$ cat config.mk
export PLATFORM = ihp-sg13g2
export DESIGN_NAME = prog_loader
export DESIGN_NICKNAME = d
export VERILOG_FILES = /design/src/rtl/prog_loader.sv
export SDC_FILE = /design/constraint.sdc
export NUM_CORES = 1
export LEC_CHECK = 0
export BUFFER_PORTS_ARGS = -buffer_cell sg13g2_buf_2
export CAP_MARGIN = 20
export CORE_MARGIN = 20
export CORE_UTILIZATION = 50
export DETAILED_ROUTE_END_ITERATION = 6
export GPL_TIMING_DRIVEN = 0
export PLACE_DENSITY_LB_ADDON = 0.12
export RECOVER_POWER = 50
export SETUP_SLACK_MARGIN = 0.15
export SYNTH_ARGS = -nofsm -noshare
export SYNTH_HDL_FRONTEND = slang
export SYNTH_SLANG_ARGS = --single-unit
$ cat constraint.sdc
create_clock -name clk -period 3.85 [get_ports clk]
set_clock_uncertainty 0.1 [all_clocks]
set_input_delay 0.77 -clock clk [delete_from_list [all_inputs] [get_ports clk]]
set_output_delay 0.77 -clock clk [all_outputs]
set_load 0.1 [all_outputs]
$ cat src/rtl/prog_loader.sv
// ============================================================================
// Module   : prog_loader
// Purpose  : Assembles a little-endian byte stream into 32-bit words, writes
//            them into instruction memory and releases the core when done.
// Revision : 1.0 - initial release
// ============================================================================
`timescale 1ns/1ps
`default_nettype none

module prog_loader #(
    parameter int ADDR_W         = 8,
    parameter int WORD_COUNT     = 256,
    parameter int TIMEOUT_CYCLES = 1000000
) (
    input  logic              clk,
    input  logic              rst_n,
    input  logic              start,
    input  logic              byte_valid,
    input  logic [7:0]        byte_data,
    output logic              byte_ready,
    output logic [ADDR_W-1:0] mem_addr,
    output logic              mem_load_en,
    output logic [31:0]       mem_load_inst,
    output logic [ADDR_W:0]   word_count,
    output logic              busy,
    output logic              done,
    output logic              error,
    output logic              cpu_run
);

    localparam logic [2:0] c_ST_IDLE  = 3'd0;
    localparam logic [2:0] c_ST_RECV  = 3'd1;
    localparam logic [2:0] c_ST_WRITE = 3'd2;
    localparam logic [2:0] c_ST_DONE  = 3'd3;
    localparam logic [2:0] c_ST_ERR   = 3'd4;

    localparam logic [ADDR_W:0] c_WC_LAST = (ADDR_W + 1)'(WORD_COUNT - 1);

    logic [2:0]        r_state;
    logic [2:0]        w_state_next;

    logic [1:0]        r_byte_idx;
    logic [23:0]       r_word;
    logic [ADDR_W-1:0] r_mem_addr;
    logic [ADDR_W:0]   r_word_count;
    logic [31:0]       r_mem_load_inst;

    logic              r_byte_ready;
    logic              r_mem_load_en;
    logic              r_busy;
    logic              r_done;
    logic              r_error;
    logic              r_cpu_run;

    logic              w_byte_ready_nxt;
    logic              w_mem_load_en_nxt;
    logic              w_busy_nxt;
    logic              w_done_nxt;
    logic              w_error_nxt;
    logic              w_cpu_run_nxt;

    logic              w_accept;
    logic              w_start_ok;
    logic              w_last_word;
    logic              w_tmo_hit;

    // byte_ready is registered from the next state, so it is high exactly in RECV.
    assign w_accept    = byte_valid && r_byte_ready;
    assign w_start_ok  = start && ((r_state == c_ST_IDLE) ||
                                   (r_state == c_ST_DONE) ||
                                   (r_state == c_ST_ERR));
    assign w_last_word = (r_word_count == c_WC_LAST);

    // ------------------------------------------------------------------
    // Inter-byte timeout; armed only once the first byte of a load arrives
    // ------------------------------------------------------------------
    generate
        if (TIMEOUT_CYCLES > 0) begin : g_tmo_on
            localparam int c_TMO_W = (TIMEOUT_CYCLES < 2) ? 1 : $clog2(TIMEOUT_CYCLES + 1);
            localparam logic [c_TMO_W-1:0] c_TMO_LAST = c_TMO_W'(TIMEOUT_CYCLES - 1);

            logic [c_TMO_W-1:0] r_tmo;
            logic               r_started;

            always_ff @(posedge clk or negedge rst_n) begin
                if (!rst_n) begin
                    r_tmo     <= '0;
                    r_started <= 1'b0;
                end else if (w_start_ok) begin
                    r_tmo     <= '0;
                    r_started <= 1'b0;
                end else if (r_state == c_ST_RECV) begin
                    if (w_accept) begin
                        r_tmo     <= '0;
                        r_started <= 1'b1;
                    end else if (r_started) begin
                        r_tmo <= r_tmo + 1'b1;
                    end
                end
            end

            // An acceptance in the expiry cycle wins over the timeout.
            assign w_tmo_hit = (r_state == c_ST_RECV) && r_started && !w_accept &&
                               (r_tmo == c_TMO_LAST);
        end else begin : g_tmo_off
            assign w_tmo_hit = 1'b0;
        end
    endgenerate

    // ------------------------------------------------------------------
    // FSM: state register
    // ------------------------------------------------------------------
    always_ff @(posedge clk or negedge rst_n) begin
        if (!rst_n) begin
            r_state <= c_ST_IDLE;
        end else begin
            r_state <= w_state_next;
        end
    end

    // ------------------------------------------------------------------
    // FSM: next-state logic
    // ------------------------------------------------------------------
    always_comb begin
        w_state_next = r_state;
        case (r_state)
            c_ST_IDLE: begin
                if (start) begin
                    w_state_next = c_ST_RECV;
                end
            end
            c_ST_RECV: begin
                if (w_accept && (r_byte_idx == 2'd3)) begin
                    w_state_next = c_ST_WRITE;
                end else if (w_tmo_hit) begin
                    w_state_next = c_ST_ERR;
                end
            end
            c_ST_WRITE: begin
                w_state_next = w_last_word ? c_ST_DONE : c_ST_RECV;
            end
            c_ST_DONE, c_ST_ERR: begin
                if (start) begin
                    w_state_next = c_ST_RECV;
                end
            end
            default: begin
                w_state_next = c_ST_IDLE;
            end
        endcase
    end

    // ------------------------------------------------------------------
    // FSM: output logic, decoded from the next state and then registered
    // ------------------------------------------------------------------
    always_comb begin
        w_byte_ready_nxt  = (w_state_next == c_ST_RECV);
        w_mem_load_en_nxt = (w_state_next == c_ST_WRITE);
        w_busy_nxt        = (w_state_next == c_ST_RECV) || (w_state_next == c_ST_WRITE);
        w_done_nxt        = (w_state_next == c_ST_DONE);
        w_cpu_run_nxt     = (w_state_next == c_ST_DONE);
        w_error_nxt       = (w_state_next == c_ST_ERR);
    end

    always_ff @(posedge clk or negedge rst_n) begin
        if (!rst_n) begin
            r_byte_ready  <= 1'b0;
            r_mem_load_en <= 1'b0;
            r_busy        <= 1'b0;
            r_done        <= 1'b0;
            r_cpu_run     <= 1'b0;
            r_error       <= 1'b0;
        end else begin
            r_byte_ready  <= w_byte_ready_nxt;
            r_mem_load_en <= w_mem_load_en_nxt;
            r_busy        <= w_busy_nxt;
            r_done        <= w_done_nxt;
            r_cpu_run     <= w_cpu_run_nxt;
            r_error       <= w_error_nxt;
        end
    end

    // ------------------------------------------------------------------
    // Datapath: word assembly, address and word counter
    // ------------------------------------------------------------------
    always_ff @(posedge clk or negedge rst_n) begin
        if (!rst_n) begin
            r_byte_idx      <= 2'd0;
            r_word          <= 24'd0;
            r_mem_addr      <= '0;
            r_word_count    <= '0;
            r_mem_load_inst <= 32'd0;
        end else if (w_start_ok) begin
            r_byte_idx   <= 2'd0;
            r_word       <= 24'd0;
            r_mem_addr   <= '0;
            r_word_count <= '0;
        end else begin
            case (r_state)
                c_ST_RECV: begin
                    if (w_accept) begin
                        r_byte_idx <= r_byte_idx + 2'd1;
                        case (r_byte_idx)
                            2'd0:    r_word[7:0]     <= byte_data;
                            2'd1:    r_word[15:8]    <= byte_data;
                            2'd2:    r_word[23:16]   <= byte_data;
                            default: r_mem_load_inst <= {byte_data, r_word};
                        endcase
                    end
                end
                c_ST_WRITE: begin
                    r_word_count <= r_word_count + 1'b1;
                    r_byte_idx   <= 2'd0;
                    // On the final word the address stays on the last location.
                    if (!w_last_word) begin
                        r_mem_addr <= r_mem_addr + 1'b1;
                    end
                end
                default: begin
                end
            endcase
        end
    end

    assign byte_ready    = r_byte_ready;
    assign mem_addr      = r_mem_addr;
    assign mem_load_en   = r_mem_load_en;
    assign mem_load_inst = r_mem_load_inst;
    assign word_count    = r_word_count;
    assign busy          = r_busy;
    assign done          = r_done;
    assign error         = r_error;
    assign cpu_run       = r_cpu_run;

endmodule

`default_nettype wire

==> results of run 1 <==
-- registers in the layout (all words and copies together) (netlist names) --
name	cells
r_byte_idx	2
r_word	24
mem_load_inst	32
mem_addr	8
g_tmo_on.r_started	1
byte_ready	1
cpu_run	1
error	1
g_tmo_on.r_tmo	20
busy	1
r_state	2
word_count	9
mem_load_en	1
-- worst max-delay path by stage --
stage                         to  depth (start not counted)  slack, ns
6_report        mem_load_inst[8]                          8       1.60
5_1_grt         mem_load_inst[7]                          8       1.48
4_1_cts         mem_load_inst[7]                          8       1.94
3_5_place_dp    mem_load_inst[9]                          8       1.59
3_3_place_gp   g_tmo_on.r_tmo[1]                          1       1.46
2_1_floorplan   mem_load_inst[0]                          6       2.06
-- worst max-delay path, cell delays in order --
cell,delay [ns]
sg13g2_buf_2,0.05
sg13g2_nand2_1,0.13
sg13g2_nor3_1,0.41
sg13g2_nand3_1,0.15
sg13g2_buf_1,0.29
sg13g2_buf_16,0.15
sg13g2_buf_1,0.22
sg13g2_mux2_1,0.19
-- power groups by stage --
stage	Sequential (W)	Combinational (W)	Clock, W
2_1_floorplan	0.00252	0.000409	0
3_3_place_gp	0.00199	0.00122	0
3_5_place_dp	0.00200	0.00126	0
4_1_cts	0.00198	0.00127	0.000600
5_1_grt	0.00200	0.00132	0.000640
6_report	0.00198	0.00124	0.000585
-- logic make-up after synthesis --
kind of cell    after synthesis  synth area share, %
flops                       103                56.78
compound gates               83                9.370
simple gates                191                19.27
xor+xnor                     13                2.123
buf+inv                      47                5.513
mux                          34                6.942
-- per-layer routing --
metal | track usage (%) | routed length (µm) | vias up
Metal4 | 0 | 111 | 0
Metal5 | 0 | 0 | -
Metal1 | - | - | 1938
Metal2 | 19.14 | 9175 | 1766
Metal3 | 12.02 | 7369 | 28
-- cell usage in the layout, fill, tap and decap left out, types with 8 or more instances in the layout --
cell / Yosys / final
sg13g2_buf_1: 7 / 50
sg13g2_inv_1: 19 / 28
sg13g2_a21oi_1: 20 / 22
sg13g2_nand2b_1: 10 / 10
sg13g2_o21ai_1: 42 / 42
sg13g2_buf_8: 1 / 17
sg13g2_nand3_1: 19 / 19
sg13g2_xnor2_1: 9 / 9
sg13g2_mux2_1: 34 / 34
sg13g2_nand2_1: 73 / 73
sg13g2_nor2_1: 29 / 29
sg13g2_nor3_1: 12 / 14
sg13g2_dfrbpq_1: 103 / 103
sg13g2_a21o_1: 11 / 11
sg13g2_buf_2: 13 / 68
sg13g2_nand4_1: 8 / 8
-- cell type report --
cell class | count | area, µm² | share of cell area (%)
Clock buffer | 17 | 391.9 | 3.886
Multi-Input combinational cell | 321 | 3326 | 32.98
Clock inverter | 9 | 48.99 | 0.4858
Inverter | 19 | 103.4 | 1.026
Sequential cell | 103 | 5046 | 50.04
Buffer | 28 | 359.3 | 3.562
Timing Repair Buffer | 96 | 809.2 | 8.024
-- metrics by stage --
step,cell area (µm²),std cells
after floorplan,8887,471
after detailed placement,9702,567
after global placement,9477,536
after global routing,10080,593
after CTS,10140,593
final,10080,593
==> impl.org, run 1 <==
** Status
- Outcome :: complete, but fails checks
- Violated checks :: max-fanout violations

** Synthesis
- Cell types with the highest counts after synthesis :: 103 x sg13g2_dfrbpq_1, 73 x sg13g2_nand2_1, 42 x sg13g2_o21ai_1
- After synthesis, flip-flops and latches occupy 56.78% of the total area.
- Cell taking the most area after synthesis :: sg13g2_dfrbpq_1
- In this run the biggest area consumer among cell types represents 56.78% of the synthesized area.
- Synthesis produced a netlist whose cell count is 471.
- Synthesis inferred 103 register bits.
- The average instance in the mapped netlist occupies 18.87 µm².
- In this run, distinct cell masters in the synthesized netlist total 34.
- In the post-synthesis netlist, the biggest area contributors are sg13g2_dfrbpq_1 57%, sg13g2_mux2_1 6.9%, sg13g2_nand2_1 6.0%, sg13g2_o21ai_1 4.3%, sg13g2_nor2_1 2.4%.
- For this run, the number of Yosys warnings is 1.
- Most frequent cell after synthesis :: sg13g2_dfrbpq_1
- When the netlist entered floorplanning its net count stood at 483.
- After synthesis the cells add up to 8887 µm².
- Predominant post-synthesis flop cell :: sg13g2_dfrbpq_1

** Power
- The clock network burns 15.4% of the power.
- Across the VDD grid, the largest voltage drop is 0.002270 V.
- The design draws 0.003804 W.
- Per report_power, the sequential group accounts for 52.0% of the total.
- Dividing total power by cell area gives a power density of 377.2 nW/µm².
- Net switching is 34.13% of the power.
- Sw Pwr :: 0.001298 W
- Proportion of power drawn by combinational gates :: 32.6%
- In this run the static leakage power is 486.1 nW.
- Design internal power :: 0.002505 W

** Route
- After detailed routing, the average wire length per cell comes to 28.09 µm.
- The first detailed-routing pass ran for 4 iterations.
- The first routing iteration left 173 violations.
- The routed design has 16660 µm of wire.
- Count of vias placed by the detailed router :: 3732
- In this run the remaining antenna-violating nets after routing total 0.
- Using the TritonRoute via totals, the vias-per-cell ratio works out to 6.293.
- After detailed routing, the number of remaining DRC violations is 0.

** Timing
- Worst Tran Pin Value :: 0.4885 ns
- Setup WS post-layout :: 1.603 ns
- Pins over their fanout limit :: 1
- Final hold analysis gives a worst-case slack of 0.1853 ns.
- Post-route minimum period :: 2.247 ns
- Count of endpoints failing hold in the final timing report :: 0
- Derived from the worst setup path, the maximum achievable clock frequency is 0.4451 GHz.
- The number of pins with negative max-slew slack in the final report came to 0.
- In the final timing run, aggregate negative setup slack is 0 ns.
- Setup violations remaining at the end of the flow were counted as 0.
- Post-route clock period utilization :: 58.36%
- Worst slew margin :: 80.52%
- Setup repair after global routing left no endpoint under its margin.

** Placed design
- Port buffering added 65 buffers.
- Post-detail-place hpwl :: 12740 µm
- Timing analysis after detailed placement gives a worst setup slack of 1.593 ns.
- At the end of routability-driven placement, the weighted congestion stood at 0.4990.

** Floorplan
- Number of cell rows :: 34
- The floorplan step set the die height to 173.3 µm.
- For this design the top-level I/O count stands at 67.
- The design received a total of 0 well taps at floorplan.
- Chip Width :: 173.3 µm
- The initial utilization of the core area, before any placement, comes to 52.01%.
- Total Die Area :: 30040 µm²
- In this run the standard cell core region covers 17090 µm².

** Clock tree
- The longest clock path from root to sink contains 2 buffers.
- Count of hold buffers inserted by post-cts repair :: 0
- Resized cells post-CTS :: 0
- Clk sinks :: 103
- Number of buffers inserted during clock tree synthesis :: 17
- Reg clk slew, reported paths :: 0.04 ns
- In this run the clock root is driven by a sg13g2_buf_4.
- In this run the post-CTS setup repair buffer count came out at 0.
- Clock latency of the later-clocked register in the worst-skew pair :: 0.34 ns
- TritonCTS built the clock tree.
- Number of levels in the clock H-tree :: 4

** Global routing
- Initial antenna violation count :: 0
- Total global routing track utilization :: 7.581%
- The via count of the first global-routing pass came to 4002.
- Remaining global-route overflow :: 0
- Entering global routing, the biggest net connects 17 pins.
- Wire length of the first global-routing pass :: 26340 µm

** Setup path
- Of all nets on the critical path, the largest fanout is 8.
- STA puts the critical path data required time at 3.97 ns.
- Setup slack, reg-to-reg :: 1.68 ns
- R2r endpoint :: mem_load_inst[8]
- Data arrives at the worst endpoint at 2.37 ns.
- The worst setup path is captured at a flip-flop.
- Launching instance or port of the critical path :: byte_valid
- In this run the critical register-to-register path is launched from r_state[1].
- Type of element launching the critical path :: primary input
- The worst setup path is of the primary input to flip-flop kind.
- R2R cell count :: 9

** Min path
- The startpoint identified for the worst hold timing path is r_word[19].
- The worst hold path passes through 2 cells.
- Destination of the worst hold path :: r_word[19]
- The worst hold path belongs to the class flip-flop to flip-flop.

** Cells and area
- In the final layout, the share of cells above drive strength 1 is 16.69%.
- Net count of the finished layout :: 598
- The number of antenna diodes in the final layout is 0.
- Once layout is complete, the utilization of the core stands at 59.01%.
- Synthesis-to-layout area growth :: 13.47%
- FILL cells :: 936

** Flow run
- # Max-Cap Violations :: 0
Power figures use the tool's default switching activity.
==> run 2: changes to the inputs <==
==> constraint.sdc (replaced) <==
create_clock -name clk -period 2.1 [get_ports clk]
set_clock_uncertainty 0.1 [all_clocks]
set_input_delay 0.42 -clock clk [delete_from_list [all_inputs] [get_ports clk]]
set_output_delay 0.42 -clock clk [all_outputs]
set_load 0.1 [all_outputs]
==> run 2 against run 1 <==
Against the previous run:
- the flow still finishes with violations (max-fanout violations)
- die area unchanged
- hold slack worse by 0.010 ns
- final cell count unchanged
- largest cell class unchanged
==> impl.org, run 2 (synthesis results as in run 1) <==
** Power
- Post-layout power :: 0.006944 W (+83%)
- The total power per unit cell area is 688.1 nW/µm² (+82%).
- Leakage dissipation :: 487.0 nW (+0.20%)
- The maximum VDD drop was 0.004610 V (+100%).

** Floorplan
- The overall die area was 30040 µm² (unchanged).
- Number of cell rows :: 34 (unchanged)
- Die Span Y :: 173.3 µm (unchanged)
- Core region area :: 17090 µm² (unchanged)
- The number of I/O pins is 67 (unchanged).
- Chip Width :: 173.3 µm (unchanged)
- Initial core utilization :: 52.01% (unchanged)
- The number of well-tap cells placed is 0 (unchanged).

** Cells and area
- Leaving out fill and tap cells, the most frequent cell in the layout is sg13g2_dfrbpq_1.
- FILL cells :: 926 (-1.1%)
- In the layout the commonest cells are 103 x sg13g2_dfrbpq_1, 73 x sg13g2_nand2_1, 66 x sg13g2_buf_1.
- The sequential cell area came to 5046 µm² (unchanged).
- Proportion of layout cells with a drive suffix above 1 :: 14.67% (-2.0 points)
- Area of the multi-input gates :: 3351 µm² (+0.76%)
- Net count of the finished layout :: 598 (unchanged)
- The layout-stage area growth over the synthesis result was 13.56% (about the same).
- The antenna diode count is 0 (unchanged).
- Non-filler cells, final :: 593 (unchanged)
- Max FFs per register :: 32 (unchanged)

** Placed design
- The worst slack at placement was 0.1930 ns (-1.400 ns).
- Cell count after placement :: 567 (unchanged)
- The number of buffers inserted by port buffering came to 65 (unchanged).
- Post-detail-place hpwl :: 12740 µm (unchanged)
- Routability Congestion :: 0.4990 (unchanged)

** Timing
- Setup WS post-layout :: 0.3338 ns (-1.270 ns)
- Unrepaired setup endpoints after global routing :: false
- The setup TNS after final layout came to 0 ns (unchanged).
- Count of endpoints failing hold in the final timing report :: 0 (unchanged)
- Min Hold Slack :: 0.1753 ns (-0.01003 ns)
- The headroom to the max-slew limit was 82.64% (+2.1 points).
- The worst path in the final design needs a cycle of 1.766 ns, including I/O delays and setup.
- The actual transition at the worst max-transition pin was 0.4353 ns (-0.05324 ns).
- The number of pins with negative max-slew slack in the final report is 0 (unchanged).
- The total setup violations reported at the end of the flow was 0 (unchanged).
- Pins over their fanout limit :: 1 (unchanged)
- Post-route clock period utilization :: 84.11%
- Top achievable clock speed :: 0.5662 GHz

** Route
- The average wire per cell in the routed design was 28.02 µm (-0.25%).
- The wire length reported by the detailed router is 16610 µm (-0.25%).
- Number of nets with antenna violations after detailed routing :: 0 (unchanged)
- The number of detailed-route iterations in the first pass came to 4 (unchanged).
- The number of DRC violations after detailed routing came to 0 (unchanged).
- Count of vias placed by the detailed router :: 3723 (-0.24%)
- The via density per instance came to 6.278 (-0.24%).
- DR iter-0 viols :: 169 (-2.3%)

** Clock tree
- The count of buffers added by post-CTS timing repair for setup was 0 (unchanged).
- The number of buffers created by CTS is 17 (unchanged).
- Count of hold buffers inserted by post-cts repair :: 0 (unchanged)
- The maximum level of the CTS H-tree is 4 (unchanged).
- Reg clk slew, reported paths :: 0.04 ns (about the same)
- TritonCTS built the clock tree.
- The maximum clock path buffer count is 2 (unchanged).
- Library cell used as clock root buffer :: sg13g2_buf_4
- The number of sinks driven by the clock tree was 103 (unchanged).
- The clock latency at the later pin of the worst-skew pair came to 0.34 ns (about the same).
- Resized cells post-CTS :: 0 (unchanged)

** Global routing
- Vias in the first global route :: 4002 (unchanged)
- Pin count of the biggest net entering global routing :: 17 (unchanged)
- Total global routing track utilization :: 7.581% (unchanged)
- The number of antenna violations at the first check in global routing is 0 (unchanged).
- Wire length of the first global-routing pass :: 26340 µm (unchanged)
- The total congestion overflow after global routing was 0 (unchanged).

** Status
- Outcome :: complete, but fails checks
- Violated checks :: max-fanout violations

** Setup path
- Req. time, crit path :: 2.22 ns (-1.75 ns)
- STA classifies the critical path endpoint as a flip-flop.
- The cell depth of the worst flop-to-flop path is 9 (unchanged).
- The highest fanout seen on the critical path came to 8 (unchanged).
- The critical path arrival was 1.89 ns (-0.48 ns).
- STA classifies the critical path startpoint as a flip-flop.
- The worst setup path is of the flip-flop to flip-flop kind.

** Min path
- The hold path depth came to 3 (+1).
- Classification of the worst-slack hold path :: primary input to flip-flop

** Flow run
- # Max-Cap Violations :: 0 (unchanged)
run 2: metrics by stage:
step | area [µm²] | util, %
2_1_floorplan | 8887 | -
3_3_place_gp | 9477 | 55.46
3_5_place_dp | 9702 | 56.77
4_1_cts | 10140 | 59.35
5_1_grt | 10090 | 59.06
6_report | 10090 | 59.06
run 2: per-layer routing:
| metal | global-route usage, % | wire, µm | part of all wire, % |
|---|---|---|---|
| Metal5 | 0 | 3 | 0.018 |
| Metal4 | 0 | 142 | 0.85 |
| Metal3 | 12.02 | 7342 | 44 |
| Metal2 | 19.14 | 9126 | 55 |
run 2: power breakdown:
group | internal (W) | total (W) | switching, W
logic | 0.000556 | 0.00225 | 0.00170
clock network | 0.000588 | 0.00107 | 0.000482
registers | 0.00342 | 0.00362 | 0.000200
run 2: path summary, 6_finish.rpt:
| kind | start | to | slack, ns |
|---|---|---|---|
| min in group asynchronous | rst_n | g_tmo_on.r_tmo[5] | 0.37 |
| hold / removal | byte_data[1] | r_word[9] | 0.18 |
| max in group asynchronous | rst_n | r_word[0] | 0.83 |
| setup reg to reg | r_state[1] | mem_load_inst[8] | 0.33 |
| hold reg to reg | r_word[19] | r_word[19] | 0.19 |
| setup / recovery | r_state[1] | mem_load_inst[8] | 0.33 |
run 2: critical path, stage by stage (launching register included):
cell and delay [ns]:
sg13g2_dfrbpq_1 0.17, sg13g2_buf_2 0.09, sg13g2_buf_4 0.09, sg13g2_buf_1 0.15
sg13g2_nor3_2 0.26, sg13g2_nand3_1 0.14, sg13g2_buf_4 0.15, sg13g2_buf_16 0.10
sg13g2_buf_1 0.21, sg13g2_mux2_1 0.19
run 2: final cells by class:
class | instances | area share, %
Buffer | 28 | 3.812
Clock buffer | 17 | 3.883
Clock inverter | 9 | 0.4854
Inverter | 19 | 1.025
Multi-Input combinational cell | 321 | 33.21
Sequential cell | 103 | 50.00
Timing Repair Buffer | 96 | 7.587
==> run 3: changes to the inputs <==
--- a/config.mk
+++ b/config.mk
@@ -5,6 +5,7 @@
 export SDC_FILE = /design/constraint.sdc
 export NUM_CORES = 1
 export LEC_CHECK = 0
+export ABC_AREA = 1
 export BUFFER_PORTS_ARGS = -buffer_cell sg13g2_buf_2
 export CAP_MARGIN = 20
 export CORE_MARGIN = 20
==> constraint.sdc (replaced) <==
create_clock -name clk -period 1.7 [get_ports clk]
set_clock_uncertainty 0.1 [all_clocks]
set_input_delay 0.34 -clock clk [delete_from_list [all_inputs] [get_ports clk]]
set_output_delay 0.34 -clock clk [all_outputs]
set_load 0.1 [all_outputs]
==> run 3 against run 2 <==
Against the previous run:
- the flow finishes with violations (max-fanout violations, negative setup slack)
- first-iteration DRC count up 21%
- sequential cell count unchanged
- hold slack worse by 0.075 ns
- highest routed layer is now Metal4
- synthesized area down 7.4%
- final cell count up 22%
- fmax down 8.4%
- sequential power up 31%
- largest cell class unchanged
==> impl.org, run 3 <==
** Floorplan
- Tapcells inserted :: 0 (unchanged)
- Number of cell rows :: 33 (-2.9%)
- Total Die Area :: 28320 µm² (-5.7%)
- Core region area :: 15930 µm² (-6.8%)
- Initial core utilization :: 51.66% (-0.34 points)
- The number of I/O pins was 67 (unchanged).
- The die outline width was 168.3 µm (-2.9%).
- Die Span Y :: 168.3 µm (-2.9%)

** Placed design
- Number of I/O port buffers :: 66 (+1.5%)
- The routability-driven placement congestion ratio is 0.4971 (-0.38%).
- The standard cell area after detailed placement is 9063 µm² (-6.6%).
- The estimated wirelength of the detail-placed design came to 11900 µm (-6.6%).

** Route
- The average wire per cell in the routed design came to 27.65 µm (-1.3%).
- The wire length reported by the detailed router is 20070 µm (+21%).
- The via density per instance is 6.006 (-4.3%).
- Number of nets with antenna violations after detailed routing :: 0 (unchanged)
- The vias after detailed routing came to 4360 (+17%).
- DRC violations left :: 0 (unchanged)
- The Metal3 routed wirelength was 7592 µm (+3.4%).
- The DRC marker count from the first detailed-route iteration is 205 (+21%).
- The number of detailed-route iterations in the first pass is 4 (unchanged).
- Metal4 routed wirelength :: 1675 µm (+1100%)
- The detailed-routing wirelength on Metal2 was 10810 µm (+18%).

** Cells and area
- Proportion of layout cells with a drive suffix above 1 :: 32.78% (+18 points)
- The sequential cell area came to 5064 µm² (+0.36%).
- From synthesis to final layout, the design area changed by 39.67%.
- Diode insertion count for antenna repair :: 0 (unchanged)
- The number of nets in the layout is 725 (+21%).
- The number of filler cells placed in the layout is 697 (-25%).
- Area of the multi-input gates :: 2938 µm² (-12%)
- The post-layout instance area came to 11490 µm² (+14%).
- Most frequent standard cell in the layout excluding fill and tap cells :: sg13g2_buf_1
- Most frequent cells in the layout :: 112 x sg13g2_buf_1, 93 x sg13g2_dfrbpq_1, 91 x sg13g2_buf_2
- Max FFs per register :: 32 (unchanged)

** Setup path
- By startpoint and endpoint, the worst setup path is classified as flip-flop to flip-flop.
- The cell depth of the worst flop-to-flop path was 18 (+9).
- STA classifies the critical path startpoint as a flip-flop.
- The startpoint identified for the worst register-to-register timing path is r_state[0].
- Element type at the critical path end :: flip-flop
- The setup slack of the worst register-to-register path was -0.23 ns (-0.56 ns).
- Maximum net fanout on the critical path :: 3 (-5)
- The worst register-to-register path ends at g_tmo_on.r_tmo[12].
- The critical path arrival came to 2.05 ns (+0.16 ns).
- The data required time at the worst endpoint is 1.82 ns (-0.40 ns).

** Synthesis
- Yosys Warn Count :: 1 (unchanged)
- Cell types with the highest counts after synthesis :: 103 x sg13g2_dfrbpq_1, 75 x sg13g2_inv_1, 70 x sg13g2_nand2_1, 70 x sg13g2_o21ai_1, 39 x sg13g2_nor2_1
- Count of different cell masters after synthesis :: 26 (-24%)
- The biggest area contributor in the post-synthesis netlist is sg13g2_dfrbpq_1.
- Net Count, Synth :: 493 (+2.1%)
- Predominant post-synthesis flop cell :: sg13g2_dfrbpq_1
- Seq/Total Area, Yosys :: 61.32% (+4.5 points)
- Synthesized instance count :: 481 (+2.1%)
- Dominant cells by area after synthesis :: sg13g2_dfrbpq_1 61%, sg13g2_o21ai_1 7.7%, sg13g2_nand2_1 6.2%, sg13g2_inv_1 5.0%, sg13g2_mux2_1 3.5%
- Mean cell area of the mapped netlist :: 17.11 µm² (-9.3%)
- Most frequent cell after synthesis :: sg13g2_dfrbpq_1
- The area share of the largest cell type after synthesis was 61.32% (+4.5 points).
- The cell area after synthesis came to 8228 µm² (-7.4%).
- Flip-flop and latch count after synthesis :: 103 (unchanged)

** Power
- The maximum VDD drop came to 0.01043 V (+130%).
- Power density normalized to cell area :: 935.7 nW/µm² (+36%)
- Leakage dissipation :: 374.8 nW (-23%)

** Clock tree
- Number of levels in the clock H-tree :: 4 (unchanged)
- Clk sinks :: 103 (unchanged)
- Reg clk slew, reported paths :: 0.04 ns (about the same)
- Library cell used as clock root buffer :: sg13g2_buf_4
- Clock latency of the later-clocked register in the worst-skew pair :: 0.34 ns (about the same)
- The number of buffers created by CTS is 17 (unchanged).
- TritonCTS built the clock tree.
- The hold-fix buffer count after cts came to 0 (unchanged).
- Bufs on Longest Clock Path :: 2 (unchanged)

** Timing
- Worst Tran Pin Value :: 0.2642 ns (-0.1710 ns)
- Unrepaired setup endpoints after global routing :: true
- Worst slew margin :: 89.46% (+6.8 points)
- Pins over their fanout limit :: 1 (unchanged)
- The fmax came to 0.5187 GHz (-8.4%).
- The setup TNS after final layout came to -6.910 ns (-6.910 ns).
- Endpoints failing setup :: 52 (+52)
- Post-route minimum period :: 1.928 ns (+0.1618 ns)
- Slew Viols, Final :: 0 (unchanged)
- The minimum setup slack in the final design came to -0.2281 ns (-0.5618 ns).
- The final hold violation count is 0 (unchanged).
- Post-route clock period utilization :: 113.4% (+29 points)

** Global routing
- The total congestion overflow after global routing was 0 (unchanged).
- The number of antenna violations at the first check in global routing came to 0 (unchanged).
- The largest net degree at the start of global routing was 17 (unchanged).
- The via count of the first global-routing pass is 3882 (-3.0%).
- The global router's overall resource usage was 8.164% (+0.58 points).
- Wire length of the first global-routing pass :: 26180 µm (-0.63%)

** Min path
- The worst hold path begins at byte_data[4].
- Depth of the worst hold-timing path :: 3 (unchanged)
- The path with the worst hold slack has its endpoint at mem_load_inst[28].
- Classification of the worst-slack hold path :: primary input to flip-flop

** Status
- The flow ran to the end, but the final reports show violations.
- The final reports fail on max-fanout violations, negative setup slack.

** Flow run
- # Max-Cap Violations :: 0 (unchanged)
==> run 3: cell count changes after synthesis, moves of 5 or more <==
cell / previous run / this run
sg13g2_nand2b_1: 10 / 3
sg13g2_xnor2_1: 9 / 2
sg13g2_a21o_1: 11 / 2
sg13g2_mux2_1: 34 / 16
sg13g2_inv_1: 19 / 75
sg13g2_buf_1: 7 / 13
sg13g2_nor4_2: 5 / 0
sg13g2_o21ai_1: 42 / 70
sg13g2_buf_2: 13 / 0
sg13g2_or2_1: 5 / 0
sg13g2_nor2_1: 29 / 39
==> run 3: timing repair <==
item | in CTS | in global routing
endpoints found under the setup margin | 60 | 60
resized for setup | 44 | 136
setup buffers | 58 | 58
pin swaps | 15 | 52
==> run 3: worst max path at each step <==
stage | endpoint | startpoint | depth (start not counted) | slack [ns]
floorplan | g_tmo_on.r_tmo[12] | start | 15 | 0.15
global placement | mem_load_inst[10] | rst_n | 1 | -0.25
detailed placement | g_tmo_on.r_tmo[12] | start | 19 | -0.72
CTS | mem_addr[3] | r_state[1] | 17 | 0.02
global route | mem_addr[3] | r_state[0] | 18 | -0.34
finish | g_tmo_on.r_tmo[12] | r_state[0] | 18 | -0.23
==> run 3: cell families after synthesis <==
family	share of synthesized area [%]
XOR/XNOR	0.3528
buffers and inverters	6.681
AO/OA/AOI/OAI	9.791
AND/OR/NAND/NOR	18.32
flip-flops	61.32
multiplexers	3.528
==> run 3: layout make-up <==
| cell class | count | share of cell area (%) |
|---|---|---|
| plain buffers | 14 | 2.210 |
| clock inverters | 9 | 0.4263 |
| repair buffers | 213 | 19.86 |
| clock buffers | 23 | 3.789 |
| inverters | 79 | 4.089 |
| flip-flops and latches | 103 | 44.06 |
| multi-input cells | 285 | 25.56 |
==> run 3: report_power, final <==
| group | total [W] | internal (W) | switching (W) |
|---|---|---|---|
| Clock | 0.00140 | 0.000767 | 0.000635 |
| Combinational | 0.00460 | 0.00161 | 0.00299 |
| Sequential | 0.00475 | 0.00446 | 0.000294 |
| Total | 0.0108 | 0.00684 | 0.00392 |
==> run 3: critical path: stages, from the launching register on <==
cell and delay (ns):
sg13g2_dfrbpq_2 0.20, sg13g2_buf_1 0.07, sg13g2_buf_2 0.08, sg13g2_buf_1 0.10, sg13g2_inv_2 0.05, sg13g2_nor3_2 0.16
sg13g2_inv_2 0.09, sg13g2_o21ai_1 0.16, sg13g2_buf_4 0.16, sg13g2_buf_16 0.08, sg13g2_nor2_2 0.04, sg13g2_inv_4 0.04
sg13g2_buf_16 0.07, sg13g2_nand2_2 0.06, sg13g2_nor2_2 0.08, sg13g2_nand2_2 0.07, sg13g2_nor2b_2 0.07, sg13g2_nor2_2 0.04
sg13g2_nor3_2 0.08
==> run 3: metrics by stage <==
step	worst slack (ns)	hold WS (ns)	util [%]	total power, W	std cells
3_5_place_dp	-0.7246	0.1809	56.90	0.008092	578
3_3_place_gp	-0.2486	0.1772	55.49	0.007979	547
5_1_grt	-0.3374	0.08233	72.16	0.01114	726
4_1_cts	0.01851	0.08092	63.96	0.009834	668
2_1_floorplan	0.1518	0.1816	-	0.007274	481
6_report	-0.2281	0.1004	72.16	0.01075	726
==> run 3: per-layer routing <==
layer / GRT usage (%) / part of all wire [%] / vias to the layer above
Metal5: 0 / 0 / -
Metal4: 0.08061 / 8.3 / 0
Metal3: 11.80 / 38 / 225
Metal2: 22.04 / 54 / 2012
Metal1: - / - / 2123
